### config.mk
export PLATFORM = ihp-sg13g2
export DESIGN_NAME = cvs_output_sequencer_flat
export DESIGN_NICKNAME = d
export VERILOG_FILES = /design/src/rtl/cvs_output_sequencer_if.sv /design/src/rtl/cvs_output_sequencer.sv /design/src/flat_wrapper.sv
export SDC_FILE = /design/constraint.sdc
export NUM_CORES = 1
export LEC_CHECK = 0
export BUFFER_PORTS_ARGS = -buffer_cell sg13g2_buf_2
export CAP_MARGIN = 20
export CORE_MARGIN = 22
export CORE_UTILIZATION = 38
export CTS_CLUSTER_DIAMETER = 120
export CTS_CLUSTER_SIZE = 4
export DETAILED_ROUTE_END_ITERATION = 8
export GPL_TIMING_DRIVEN = 0
export SETUP_SLACK_MARGIN = 0.1
export SYNTH_ARGS = -nofsm -noshare
export SYNTH_HDL_FRONTEND = slang
export SYNTH_SLANG_ARGS = --single-unit
### constraint.sdc
create_clock -name clock_i -period 0.9 [get_ports clock_i]
set_input_delay 0.09 -clock clock_i [delete_from_list [all_inputs] [get_ports clock_i]]
set_output_delay 0.09 -clock clock_i [all_outputs]
set_load 0.005 [all_outputs]
### src/rtl/cvs_output_sequencer_if.sv
// Control/status bundle between top-level control and the CVS output sequencer.
// master: control side (drives start/stop/mask/osc status, observes enables).
// slave:  sequencer side (observes control, drives enables and status flags).
interface cvs_output_sequencer_if #(
    parameter int NUM_CH = 5
) ();
    logic              start;
    logic              stop;
    logic [NUM_CH-1:0] ch_mask;
    logic              osc_ok;
    logic              fault_clear;
    logic [NUM_CH-1:0] ch_enable;
    logic              busy;
    logic              all_on;
    logic              fault;
    logic [2:0]        state;

    modport master (
        output start,
        output stop,
        output ch_mask,
        output osc_ok,
        output fault_clear,
        input  ch_enable,
        input  busy,
        input  all_on,
        input  fault,
        input  state
    );

    modport slave (
        input  start,
        input  stop,
        input  ch_mask,
        input  osc_ok,
        input  fault_clear,
        output ch_enable,
        output busy,
        output all_on,
        output fault,
        output state
    );
endinterface

### src/rtl/cvs_output_sequencer.sv
// Purpose: ramps the CVS output channel enables on/off one at a time, STEP_CYCLES apart.
// Latency: all outputs registered; channel k changes (k+1)*STEP_CYCLES edges after accept.
// Backpressure: none; start/stop are level-sampled, oscillator loss forces all channels off.
//
// Ports:
//   clock_i  - system clock, rising edge
//   reset_i  - synchronous active-high reset
//   ctrl_if  - slave side of cvs_output_sequencer_if:
//              in : start, stop, ch_mask, osc_ok, fault_clear
//              out: ch_enable, busy, all_on, fault, state (IDLE=0 RAMP_UP=1 ON=2 RAMP_DOWN=3 FAULT=4)
module cvs_output_sequencer #(
    parameter int NUM_CH      = 5,
    parameter int STEP_CYCLES = 16
) (
    input  logic                   clock_i,
    input  logic                   reset_i,
    cvs_output_sequencer_if.slave  ctrl_if
);

    localparam int CNT_W = $clog2(STEP_CYCLES + 1);
    localparam int IDX_W = (NUM_CH > 1) ? $clog2(NUM_CH) : 1;

    localparam logic [CNT_W-1:0] CNT_LAST = CNT_W'(STEP_CYCLES - 1);
    localparam logic [IDX_W-1:0] IDX_LAST = IDX_W'(NUM_CH - 1);

    typedef enum logic [2:0] {
        S_IDLE      = 3'd0,
        S_RAMP_UP   = 3'd1,
        S_ON        = 3'd2,
        S_RAMP_DOWN = 3'd3,
        S_FAULT     = 3'd4
    } state_t;

    state_t            state_q, state_d;
    logic [CNT_W-1:0]  cnt_q, cnt_d;
    logic [IDX_W-1:0]  idx_q, idx_d;
    logic [NUM_CH-1:0] mask_q, mask_d;
    logic [NUM_CH-1:0] en_q, en_d;
    logic              busy_q, busy_d;
    logic              all_on_q, all_on_d;
    logic              fault_q, fault_d;
    logic              step_done;

    // Next-state logic. Oscillator loss is checked first in every active
    // state so it overrides stop and any step completing on the same edge.
    always_comb begin
        state_d   = state_q;
        cnt_d     = cnt_q;
        idx_d     = idx_q;
        mask_d    = mask_q;
        en_d      = en_q;
        step_done = (cnt_q == CNT_LAST);

        case (state_q)
            S_IDLE: begin
                // stop wins over a simultaneous start
                if (ctrl_if.start && !ctrl_if.stop) begin
                    if (ctrl_if.osc_ok) begin
                        state_d = S_RAMP_UP;
                        idx_d   = '0;
                        cnt_d   = '0;
                        mask_d  = ctrl_if.ch_mask;
                    end else begin
                        state_d = S_FAULT;
                        en_d    = '0;
                    end
                end
            end

            S_RAMP_UP: begin
                if (!ctrl_if.osc_ok) begin
                    state_d = S_FAULT;
                    en_d    = '0;
                    cnt_d   = '0;
                    idx_d   = '0;
                end else if (ctrl_if.stop) begin
                    // The channel currently being timed is abandoned; ramp down
                    // only what has already been processed.
                    cnt_d = '0;
                    if (idx_q == '0) begin
                        state_d = S_IDLE;
                    end else begin
                        state_d = S_RAMP_DOWN;
                        idx_d   = idx_q - IDX_W'(1);
                    end
                end else if (step_done) begin
                    // Masked channels still consume a full step so the
                    // schedule does not depend on the mask.
                    en_d[idx_q] = mask_q[idx_q];
                    cnt_d       = '0;
                    if (idx_q == IDX_LAST) begin
                        state_d = S_ON;
                    end else begin
                        idx_d = idx_q + IDX_W'(1);
                    end
                end else begin
                    cnt_d = cnt_q + CNT_W'(1);
                end
            end

            S_ON: begin
                if (!ctrl_if.osc_ok) begin
                    state_d = S_FAULT;
                    en_d    = '0;
                    cnt_d   = '0;
                    idx_d   = '0;
                end else if (ctrl_if.stop) begin
                    state_d = S_RAMP_DOWN;
                    idx_d   = IDX_LAST;
                    cnt_d   = '0;
                end
            end

            S_RAMP_DOWN: begin
                if (!ctrl_if.osc_ok) begin
                    state_d = S_FAULT;
                    en_d    = '0;
                    cnt_d   = '0;
                    idx_d   = '0;
                end else if (step_done) begin
                    en_d[idx_q] = 1'b0;
                    cnt_d       = '0;
                    if (idx_q == '0) begin
                        state_d = S_IDLE;
                    end else begin
                        idx_d = idx_q - IDX_W'(1);
                    end
                end else begin
                    cnt_d = cnt_q + CNT_W'(1);
                end
            end

            S_FAULT: begin
                // Clearing is only honoured once the oscillator is back.
                if (ctrl_if.fault_clear && ctrl_if.osc_ok) begin
                    state_d = S_IDLE;
                end
            end

            default: begin
                state_d = S_IDLE;
                en_d    = '0;
                cnt_d   = '0;
                idx_d   = '0;
            end
        endcase

        // Status flags are decoded from the next state and then registered,
        // so they line up with the state output.
        busy_d   = (state_d == S_RAMP_UP) || (state_d == S_ON) || (state_d == S_RAMP_DOWN);
        all_on_d = (state_d == S_ON);
        fault_d  = (state_d == S_FAULT);
    end

    always_ff @(posedge clock_i) begin
        if (reset_i) begin
            state_q  <= S_IDLE;
            cnt_q    <= '0;
            idx_q    <= '0;
            mask_q   <= '0;
            en_q     <= '0;
            busy_q   <= 1'b0;
            all_on_q <= 1'b0;
            fault_q  <= 1'b0;
        end else begin
            state_q  <= state_d;
            cnt_q    <= cnt_d;
            idx_q    <= idx_d;
            mask_q   <= mask_d;
            en_q     <= en_d;
            busy_q   <= busy_d;
            all_on_q <= all_on_d;
            fault_q  <= fault_d;
        end
    end

    assign ctrl_if.ch_enable = en_q;
    assign ctrl_if.busy      = busy_q;
    assign ctrl_if.all_on    = all_on_q;
    assign ctrl_if.fault     = fault_q;
    assign ctrl_if.state     = state_q;

endmodule

### src/flat_wrapper.sv
// flat-port wrapper written by rule: the top's interface ports become plain ports
module cvs_output_sequencer_flat 
#(
    parameter int NUM_CH      = 5,
    parameter int STEP_CYCLES = 16
)
  (clock_i, reset_i, ctrl_if_start, ctrl_if_stop, ctrl_if_ch_mask, ctrl_if_osc_ok, ctrl_if_fault_clear, ctrl_if_ch_enable, ctrl_if_busy, ctrl_if_all_on, ctrl_if_fault, ctrl_if_state);
  cvs_output_sequencer_if #(.NUM_CH(NUM_CH)) ctrl_if_i ();
  input  logic clock_i;
  input  logic reset_i;
  input wire logic [$bits(ctrl_if_i.start)-1:0] ctrl_if_start;
  input wire logic [$bits(ctrl_if_i.stop)-1:0] ctrl_if_stop;
  input wire logic [$bits(ctrl_if_i.ch_mask)-1:0] ctrl_if_ch_mask;
  input wire logic [$bits(ctrl_if_i.osc_ok)-1:0] ctrl_if_osc_ok;
  input wire logic [$bits(ctrl_if_i.fault_clear)-1:0] ctrl_if_fault_clear;
  output wire logic [$bits(ctrl_if_i.ch_enable)-1:0] ctrl_if_ch_enable;
  output wire logic [$bits(ctrl_if_i.busy)-1:0] ctrl_if_busy;
  output wire logic [$bits(ctrl_if_i.all_on)-1:0] ctrl_if_all_on;
  output wire logic [$bits(ctrl_if_i.fault)-1:0] ctrl_if_fault;
  output wire logic [$bits(ctrl_if_i.state)-1:0] ctrl_if_state;
  assign ctrl_if_i.start = ctrl_if_start;
  assign ctrl_if_i.stop = ctrl_if_stop;
  assign ctrl_if_i.ch_mask = ctrl_if_ch_mask;
  assign ctrl_if_i.osc_ok = ctrl_if_osc_ok;
  assign ctrl_if_i.fault_clear = ctrl_if_fault_clear;
  assign ctrl_if_ch_enable = ctrl_if_i.ch_enable;
  assign ctrl_if_busy = ctrl_if_i.busy;
  assign ctrl_if_all_on = ctrl_if_i.all_on;
  assign ctrl_if_fault = ctrl_if_i.fault;
  assign ctrl_if_state = ctrl_if_i.state;
  cvs_output_sequencer #(.NUM_CH(NUM_CH), .STEP_CYCLES(STEP_CYCLES)) u_core (.clock_i(clock_i), .reset_i(reset_i), .ctrl_if(ctrl_if_i));
endmodule
==> results of run 1 <==
[cell families after synthesis]
logic type,count (synthesis),share of synthesized area (%)
other cells,1,0.269
flops,23,41.8
xor+xnor,4,2.15
buf+inv,18,6.59
compound gates,33,12.8
simple gates,85,29.7
mux,10,6.73
[worst min path at each step]
stage | to | slack [ps]
2_1_floorplan | u_core.ctrl_if.state[1] | 220
3_3_place_gp | u_core.ctrl_if.ch_enable[0] | 300
3_5_place_dp | u_core.ctrl_if.ch_enable[0] | 300
4_1_cts | u_core.ctrl_if.state[2] | 110
5_1_grt | u_core.ctrl_if.state[2] | 120
6_report | u_core.ctrl_if.state[2] | 120
[final cells by class]
class	count	area [um2]
fillers	419	3340
multi-input cells	132	1470
flip-flops and latches	23	1140
repair buffers	60	590
tie cells	23	167
plain buffers	10	151
clock buffers	6	79.8
inverters	8	50.8
clock inverters	1	5.44
[repair_timing]
| item | 4_1_cts | 5_1_grt |
|---|---|---|
| setup endpoints to repair | 23 | 24 |
| gates cloned | 0 | 0 |
| resized for setup | 26 | 6 |
| pin swaps | 14 | 16 |
| setup buffers | 28 | 5 |
[through the flow]
stage / std cells / setup WS, ps / TNS (ps) / power, mW / hold WS (ps)
floorplan: 196 / -93.3 / -689 / 1.53 / 223
global placement: 217 / -246 / -3860 / 1.58 / 298
detailed placement: 223 / -394 / -6720 / 1.59 / 300
CTS: 258 / -210 / -3540 / 2.07 / 112
global route: 263 / -299 / -5580 / 2.14 / 123
finish: 263 / -219 / -3970 / 2.07 / 122
[routing by layer]
| layer | part of all wire (%) | GRT usage, % |
|---|---|---|
| Metal2 | 54 | 14.1 |
| Metal3 | 39 | 7.01 |
| Metal4 | 7.0 | 0.530 |
| Metal5 | 0 | 0 |
[synthesized netlist by cell type]
master	number	area, um2
a21o_1	4	50.8
a21o_2	1	14.5
a21oi_1	11	99.8
a21oi_2	1	14.5
a221oi_1	3	43.5
a22oi_1	2	21.7
and2_1	5	45.4
and3_1	1	12.7
and4_1	1	14.5
buf_1	4	29.0
buf_2	2	18.1
buf_4	1	14.5
buf_8	3	70.8
dfrbpq_1	23	1130
inv_1	7	38.1
inv_2	1	7.26
mux2_1	10	181
nand2_1	11	79.8
nand2b_1	2	18.1
nand2b_2	1	14.5
nand3_1	6	54.4
nand3b_1	2	25.4
nand4_1	6	65.3
nor2_1	18	131
nor2_2	1	10.9
nor2b_1	15	136
nor2b_2	1	12.7
nor3_1	6	54.4
nor3_2	2	32.7
nor4_1	3	32.7
nor4_2	2	43.5
o21ai_1	11	99.8
or2_1	2	18.1
tiehi	1	7.26
xnor2_1	4	58.1
[flip-flops by register name, summed over array words and instances (netlist names)]
name,cells
u_core.cnt_q,5
u_core.ctrl_if.all_on,1
u_core.ctrl_if.busy,1
u_core.ctrl_if.ch_enable,5
u_core.ctrl_if.state,3
u_core.idx_q,3
u_core.mask_q,5
[layout by cell type (no fill, tap or decap), drive strengths merged]
cell type,Yosys,routed
a21oi,12,12
and3,1,1
and2,5,5
nand3b,2,2
dfrbpq,23,23
a21o,5,5
nor4,5,5
nor3,8,8
nor2,19,19
o21ai,11,11
nand2,11,11
xnor2,4,4
a221oi,3,3
nand3,6,6
a22oi,2,2
nand2b,3,3
or2,2,2
and4,1,1
tiehi,1,23
buf,10,76
nand4,6,6
nor2b,16,16
inv,8,9
mux2,10,10
[power by group through the flow]
stage	registers, mW	clock network [mW]	logic (mW)
after floorplan	1.43	0	0.108
after global placement	1.43	0	0.155
after detailed placement	1.43	0	0.159
after CTS	1.41	0.471	0.195
after global routing	1.41	0.511	0.224
final	1.41	0.452	0.205
[worst reg2reg max path, delay by kind of cell, from the launching register on]
family / cells / stage delay [ps]
buffers and inverters: 3 / 250
DFF: 1 / 200
AOI/OAI and AO/OA: 2 / 250
and+or+nand+nor: 2 / 130
muxes: 1 / 170
==> impl_results.md, run 1 <==
* Overall routed net length at ~5900 um
* Worst path top cell family by delay: buffers and inverters
* Amount of wire on Metal3 after detailed routing at roughly 2300 um
* Total setup violations reported at the end of the flow at 22
* Start point of the worst min-delay path: ctrl_if_fault_clear
* Type of the worst setup path: flip-flop to flip-flop
* Peak fanout along the critical path at 7
* Latest clock arrival within the worst-skew pair at ~190 ps
* Horiz. Die Dim at 128 um
* Register-to-register setup slack at -220 ps
* Floorplan die area at 16500 um2
* Violations in the final reports: setup timing
* Core area at 6990 um2
* Largest net degree at the start of global routing at 9
* Capture point of the worst reg-to-reg path: u_core.idx_q[0]
* Levels on crit path at 8
* Max Clock Skew at roughly 7.5 ps
* Cell variety after synth at 35
* Kind of path behind the tightest hold check: primary input to flip-flop
* Outcome: finished with violations
* Total number of tap cells at 0
* Master cell of the clock root buffer: buf_4
* Arrival time at the worst endpoint at 1200 ps
* Sink Count at 23
* Crit path from: u_core.ctrl_if.state[0]
* Proportion of synthesized chip area in sequential cells at a little over two fifths
* Number of nets still failing antenna checks after routing at 0
* Number of max-fanout violations in the final report at 0
* Hold Path Depth at 3
* Average instance area after synthesis at 15.5 um2
* All-Layer GR Usage at approximately 5.2%
* Required time of the critical path at 980 ps
* Total number of placement rows at 22
* Level count of the clock H-tree at 2
* Clock slew seen by the registers of the worst setup and hold paths at ~50 ps
* PnR worst setup slack at -219 ps
* Drt wl/cell at 22.3 um
* Antenna violations before repair at 0
* DRT iter0 DRCs at 110
* Fraction of layout instances using a drive strength above 1 at roughly 29%
* Placed Area at 3120 um2
* Antenna Diode Count at 0
* Sequential share of power at between 60% and 70%
* Wire length of the first global-routing pass at roughly 9000 um
* CP endpoint: u_core.idx_q[0]
* Effective utilization at floorplan at around two fifths
* Number of vias per cell after detailed routing at 5.72
* DR vias at 1505
* Final routed DRC violation total at 0
* Utilization after layout at 52.2%
* Fin crit share at 124%
* Reg2reg start: u_core.ctrl_if.state[0]
* Final weighted congestion in routability-driven placement at 0.453
* Cell area after technology mapping at 2700 um2
* Worst-case clock buffer depth at 2
* Most frequent cell on the critical path: a21o_1
* Count of final hold-check violations at 0
* Switching pwr at between 0.3 and 0.4 mW
* Number of port buffers at 21
* Quantity of hold-fixing buffers added after cts at 0
* Slew @ Worst Pin at 276 ps
* Leakage Power at 226 nW
* Register bit count reported by yosys at 23
* Combinational fraction of design power at 9.9%
* Area Overhead vs Synth at 35.2%
* Total count of max-transition violations in the final report at 0
* Maximum capacitance violations at 0
* Clk network pwr share at 21.9%
* Post-layout min period at 1120 ps
* RSZ-0062 raised after global routing: true
* Pwr Density at 566 nW/um2
* Stage delay of the slowest cell on the critical path at 200 ps
* Sum of routed wire segments on Metal2 at 3150 um
* Gr ovfl total at 0
* Element type at the critical path end: flip-flop
* Sw Share at 16.7%
* Via count of the first global-routing pass at 1498
* Max-slew headroom at the worst pin at 89.0%
* Nature of the critical path startpoint: flip-flop
* Routed wl Metal4 at around 410 um
* Net count reported at finish at 274
* Cell internal power dissipation at 1.72 mW
* Pre-antenna DRT Iters at 4
* Cells after Synth at between 150 and 200
* Placed wire-length estimate after detailed placement at 3970 um
* Cell area after layout at 3650 um2
* Buffers & Inverters on Critical Path at 3
* Clock tree from TritonCTS: built
* Slowest library cell on the worst path: dfrbpq_2
* Number of cells on the worst reg-to-reg path at 8
* Die Y at about 130 um
* Cell Chain, Critical Path: buf_8 > buf_16 > nand3b_1 > buf_2 > a21o_1 > a21o_1 > nand2_2 > mux2_1
* Maximum vdd ir drop at 7.89 mV
* Number of synthesis warnings at 1
* Number of buffers added by the clock tree synthesis step at 5
* Maximum clock frequency at 894 MHz
* Top-Level Pins at 22
(Power assumes the default switching activity.)
==> run 2: changes to the inputs <==
--- a/config.mk
+++ b/config.mk
@@ -13,7 +13,10 @@
 export CTS_CLUSTER_SIZE = 4
 export DETAILED_ROUTE_END_ITERATION = 8
 export GPL_TIMING_DRIVEN = 0
+export PLACE_DENSITY = 0.57
+export REMOVE_ABC_BUFFERS = 1
 export SETUP_SLACK_MARGIN = 0.1
+export SKIP_CTS_REPAIR_TIMING = 1
 export SYNTH_ARGS = -nofsm -noshare
 export SYNTH_HDL_FRONTEND = slang
 export SYNTH_SLANG_ARGS = --single-unit
==> impl_results.md, run 2 (synthesis gave the netlist of run 1 again) <==
* Total number of tap cells at 0
* Worst slack at placement at -583 ps
* Final routed DRC violation total at 0
* Peak fanout along the critical path at 8
* Sequential share of power at 69.5%
* Antenna violations before repair at 0
* Clock slew seen by the registers of the worst setup and hold paths at 50 ps
* Number of max-fanout violations in the final report at 0
* Gr ovfl total at 0
* Final weighted congestion in routability-driven placement at just under 0.5
* Antenna Diode Count at 0
* Overall routed net length at 5470 um
* Sw Share at between 10% and 20%
* Net count reported at finish at 260
* Leakage Power at 236 nW
* Reg2reg start: u_core.ctrl_if.state[0]
* Effective utilization at floorplan at around 39%
* Capture point of the worst reg-to-reg path: u_core.idx_q[0]
* Worst-case clock buffer depth at 2
* Violations in the final reports: setup timing
* Maximum vdd ir drop at 4.25 mV
* Cell internal power dissipation at roughly 1.7 mW
* Switching pwr at approximately 0.33 mW
* Required time of the critical path at 980 ps
* Power consumption at about 2.0 mW
* Max Clock Skew at 5.14 ps
* Type of the worst setup path: flip-flop to flip-flop
* PnR worst setup slack at -197 ps
* Number of placed cells counting well taps at between 200 and 250
* Via count of the first global-routing pass at 1321
* Top-Level Pins at 22
* Maximum clock frequency at 912 MHz
* Hold Path Depth at 3
* Number of cells on the worst reg-to-reg path at 8
* DR vias at 1435
* Placed Area at 2990 um2
* Number of buffers added by the clock tree synthesis step at 5
* Die Y at 128 um
* Final cell count without fillers at 248
* Count of final hold-check violations at 0
* Max-slew headroom at the worst pin at approximately nine tenths
* Total setup violations reported at the end of the flow at 22
* Maximum capacitance violations at 0
* DRT iter0 DRCs at just under 70
* Number of port buffers at 21
* Register-to-register setup slack at -200 ps
* Hold-critical path endpoint: u_core.ctrl_if.state[2]
* Sink Count at 23
* Latest clock arrival within the worst-skew pair at between 150 and 200 ps
* Fin crit share at 122%
* Arrival time at the worst endpoint at 1180 ps
* Start point of the worst min-delay path: ctrl_if_fault_clear
* Level count of the clock H-tree at 2
* Number of fill cells at 420
* Clk network pwr share at a little over a fifth
* Pre-antenna DRT Iters at 4
* Total count of max-transition violations in the final report at 0
* Total number of placement rows at 22
* Master cell of the clock root buffer: buf_4
* Outcome: finished with violations
* Most frequent standard cell in the layout excluding fill and tap cells: buf_2
* Clock tree from TritonCTS: built
* Element type at the critical path end: flip-flop
* Number of vias per cell after detailed routing at roughly 5.8
* Drt wl/cell at 22.1 um
* Amount of wire on Metal3 after detailed routing at 2220 um
* Cell area after layout at roughly 3500 um2
* Placed wire-length estimate after detailed placement at 3850 um
* Largest net degree at the start of global routing at 9
* Routed wl Metal4 at 317 um
* Post-layout min period at 1100 ps
* Horiz. Die Dim at 128 um
* Top routing layer in use: Metal4
* Kind of path behind the tightest hold check: primary input to flip-flop
* Sum of routed wire segments on Metal2 at 2940 um
* Floorplan die area at 16500 um2
* Combinational fraction of design power at 9.1%
* Utilization after layout at 49.7%
* Fraction of layout instances using a drive strength above 1 at between 20% and 30%
* Commonest non-fill, non-tap cells in the layout: 25 x buf_2, 23 x buf_1, 23 x tiehi, 16 x dfrbpq_1
* All-Layer GR Usage at 4.37%
* Nature of the critical path startpoint: flip-flop
* Number of nets still failing antenna checks after routing at 0
* Core area at roughly 7000 um2
* Slew @ Worst Pin at just over 200 ps
* Pwr Density at 584 nW/um2
* Wire length of the first global-routing pass at 8010 um
* Area Overhead vs Synth at 28.6%
* RSZ-0062 raised after global routing: true
[run 2: changes by cell type in the layout (fill, tap and decap cells not counted), sizes merged]
cell	previous run	this run
buf	76	61
[run 2: worst max path at each step]
stage                             from          endpoint  slack [ps]
2_1_floorplan  u_core.ctrl_if.state[0]   u_core.idx_q[0]        -230
3_3_place_gp   u_core.ctrl_if.state[1]  u_core.mask_q[4]        -470
3_5_place_dp   u_core.ctrl_if.state[1]  u_core.mask_q[1]        -580
4_1_cts        u_core.ctrl_if.state[1]  u_core.mask_q[1]        -610
5_1_grt        u_core.ctrl_if.state[0]   u_core.idx_q[0]        -280
6_report       u_core.ctrl_if.state[0]   u_core.idx_q[0]        -200
[run 2: final cells by class]
class / instances / area (um2) / area share, %
flip-flops and latches: 23 / 1140 / 32.8
repair buffers: 56 / 568 / 16.4
inverters: 8 / 45.4 / 1.31
multi-input cells: 132 / 1470 / 42.4
tie cells: 23 / 167 / 4.81
clock inverters: 1 / 5.44 / 0.157
clock buffers: 5 / 72.6 / 2.09
[run 2: routing by layer]
layer	global-route usage [%]	vias up
Metal4	0	0
Metal1	-	748
Metal3	6.77	60
Metal2	11.3	627
Metal5	0	-
[run 2: power by group through the flow]
stage / combinational (mW) / clock [mW] / sequential (mW)
final: 0.184 / 0.434 / 1.41
after global placement: 0.136 / 0 / 1.43
after floorplan: 0.0887 / 0 / 1.43
after global routing: 0.204 / 0.489 / 1.41
after detailed placement: 0.147 / 0 / 1.43
after CTS: 0.147 / 0.457 / 1.41
[run 2: through the flow]
step,hold WS (ps),TNS (ps)
2_1_floorplan,143,-3090
3_3_place_gp,301,-7890
3_5_place_dp,314,-10960
4_1_cts,110,-11490
5_1_grt,124,-4700
6_report,117,-3250
[run 2: critical path: stages (launching register included)]
cell	delay, ps
dfrbpq_2	190
buf_8	70
buf_16	70
nand3b_1	80
buf_4	100
a21o_1	120
a21o_1	130
nand2_2	50
mux2_1	150
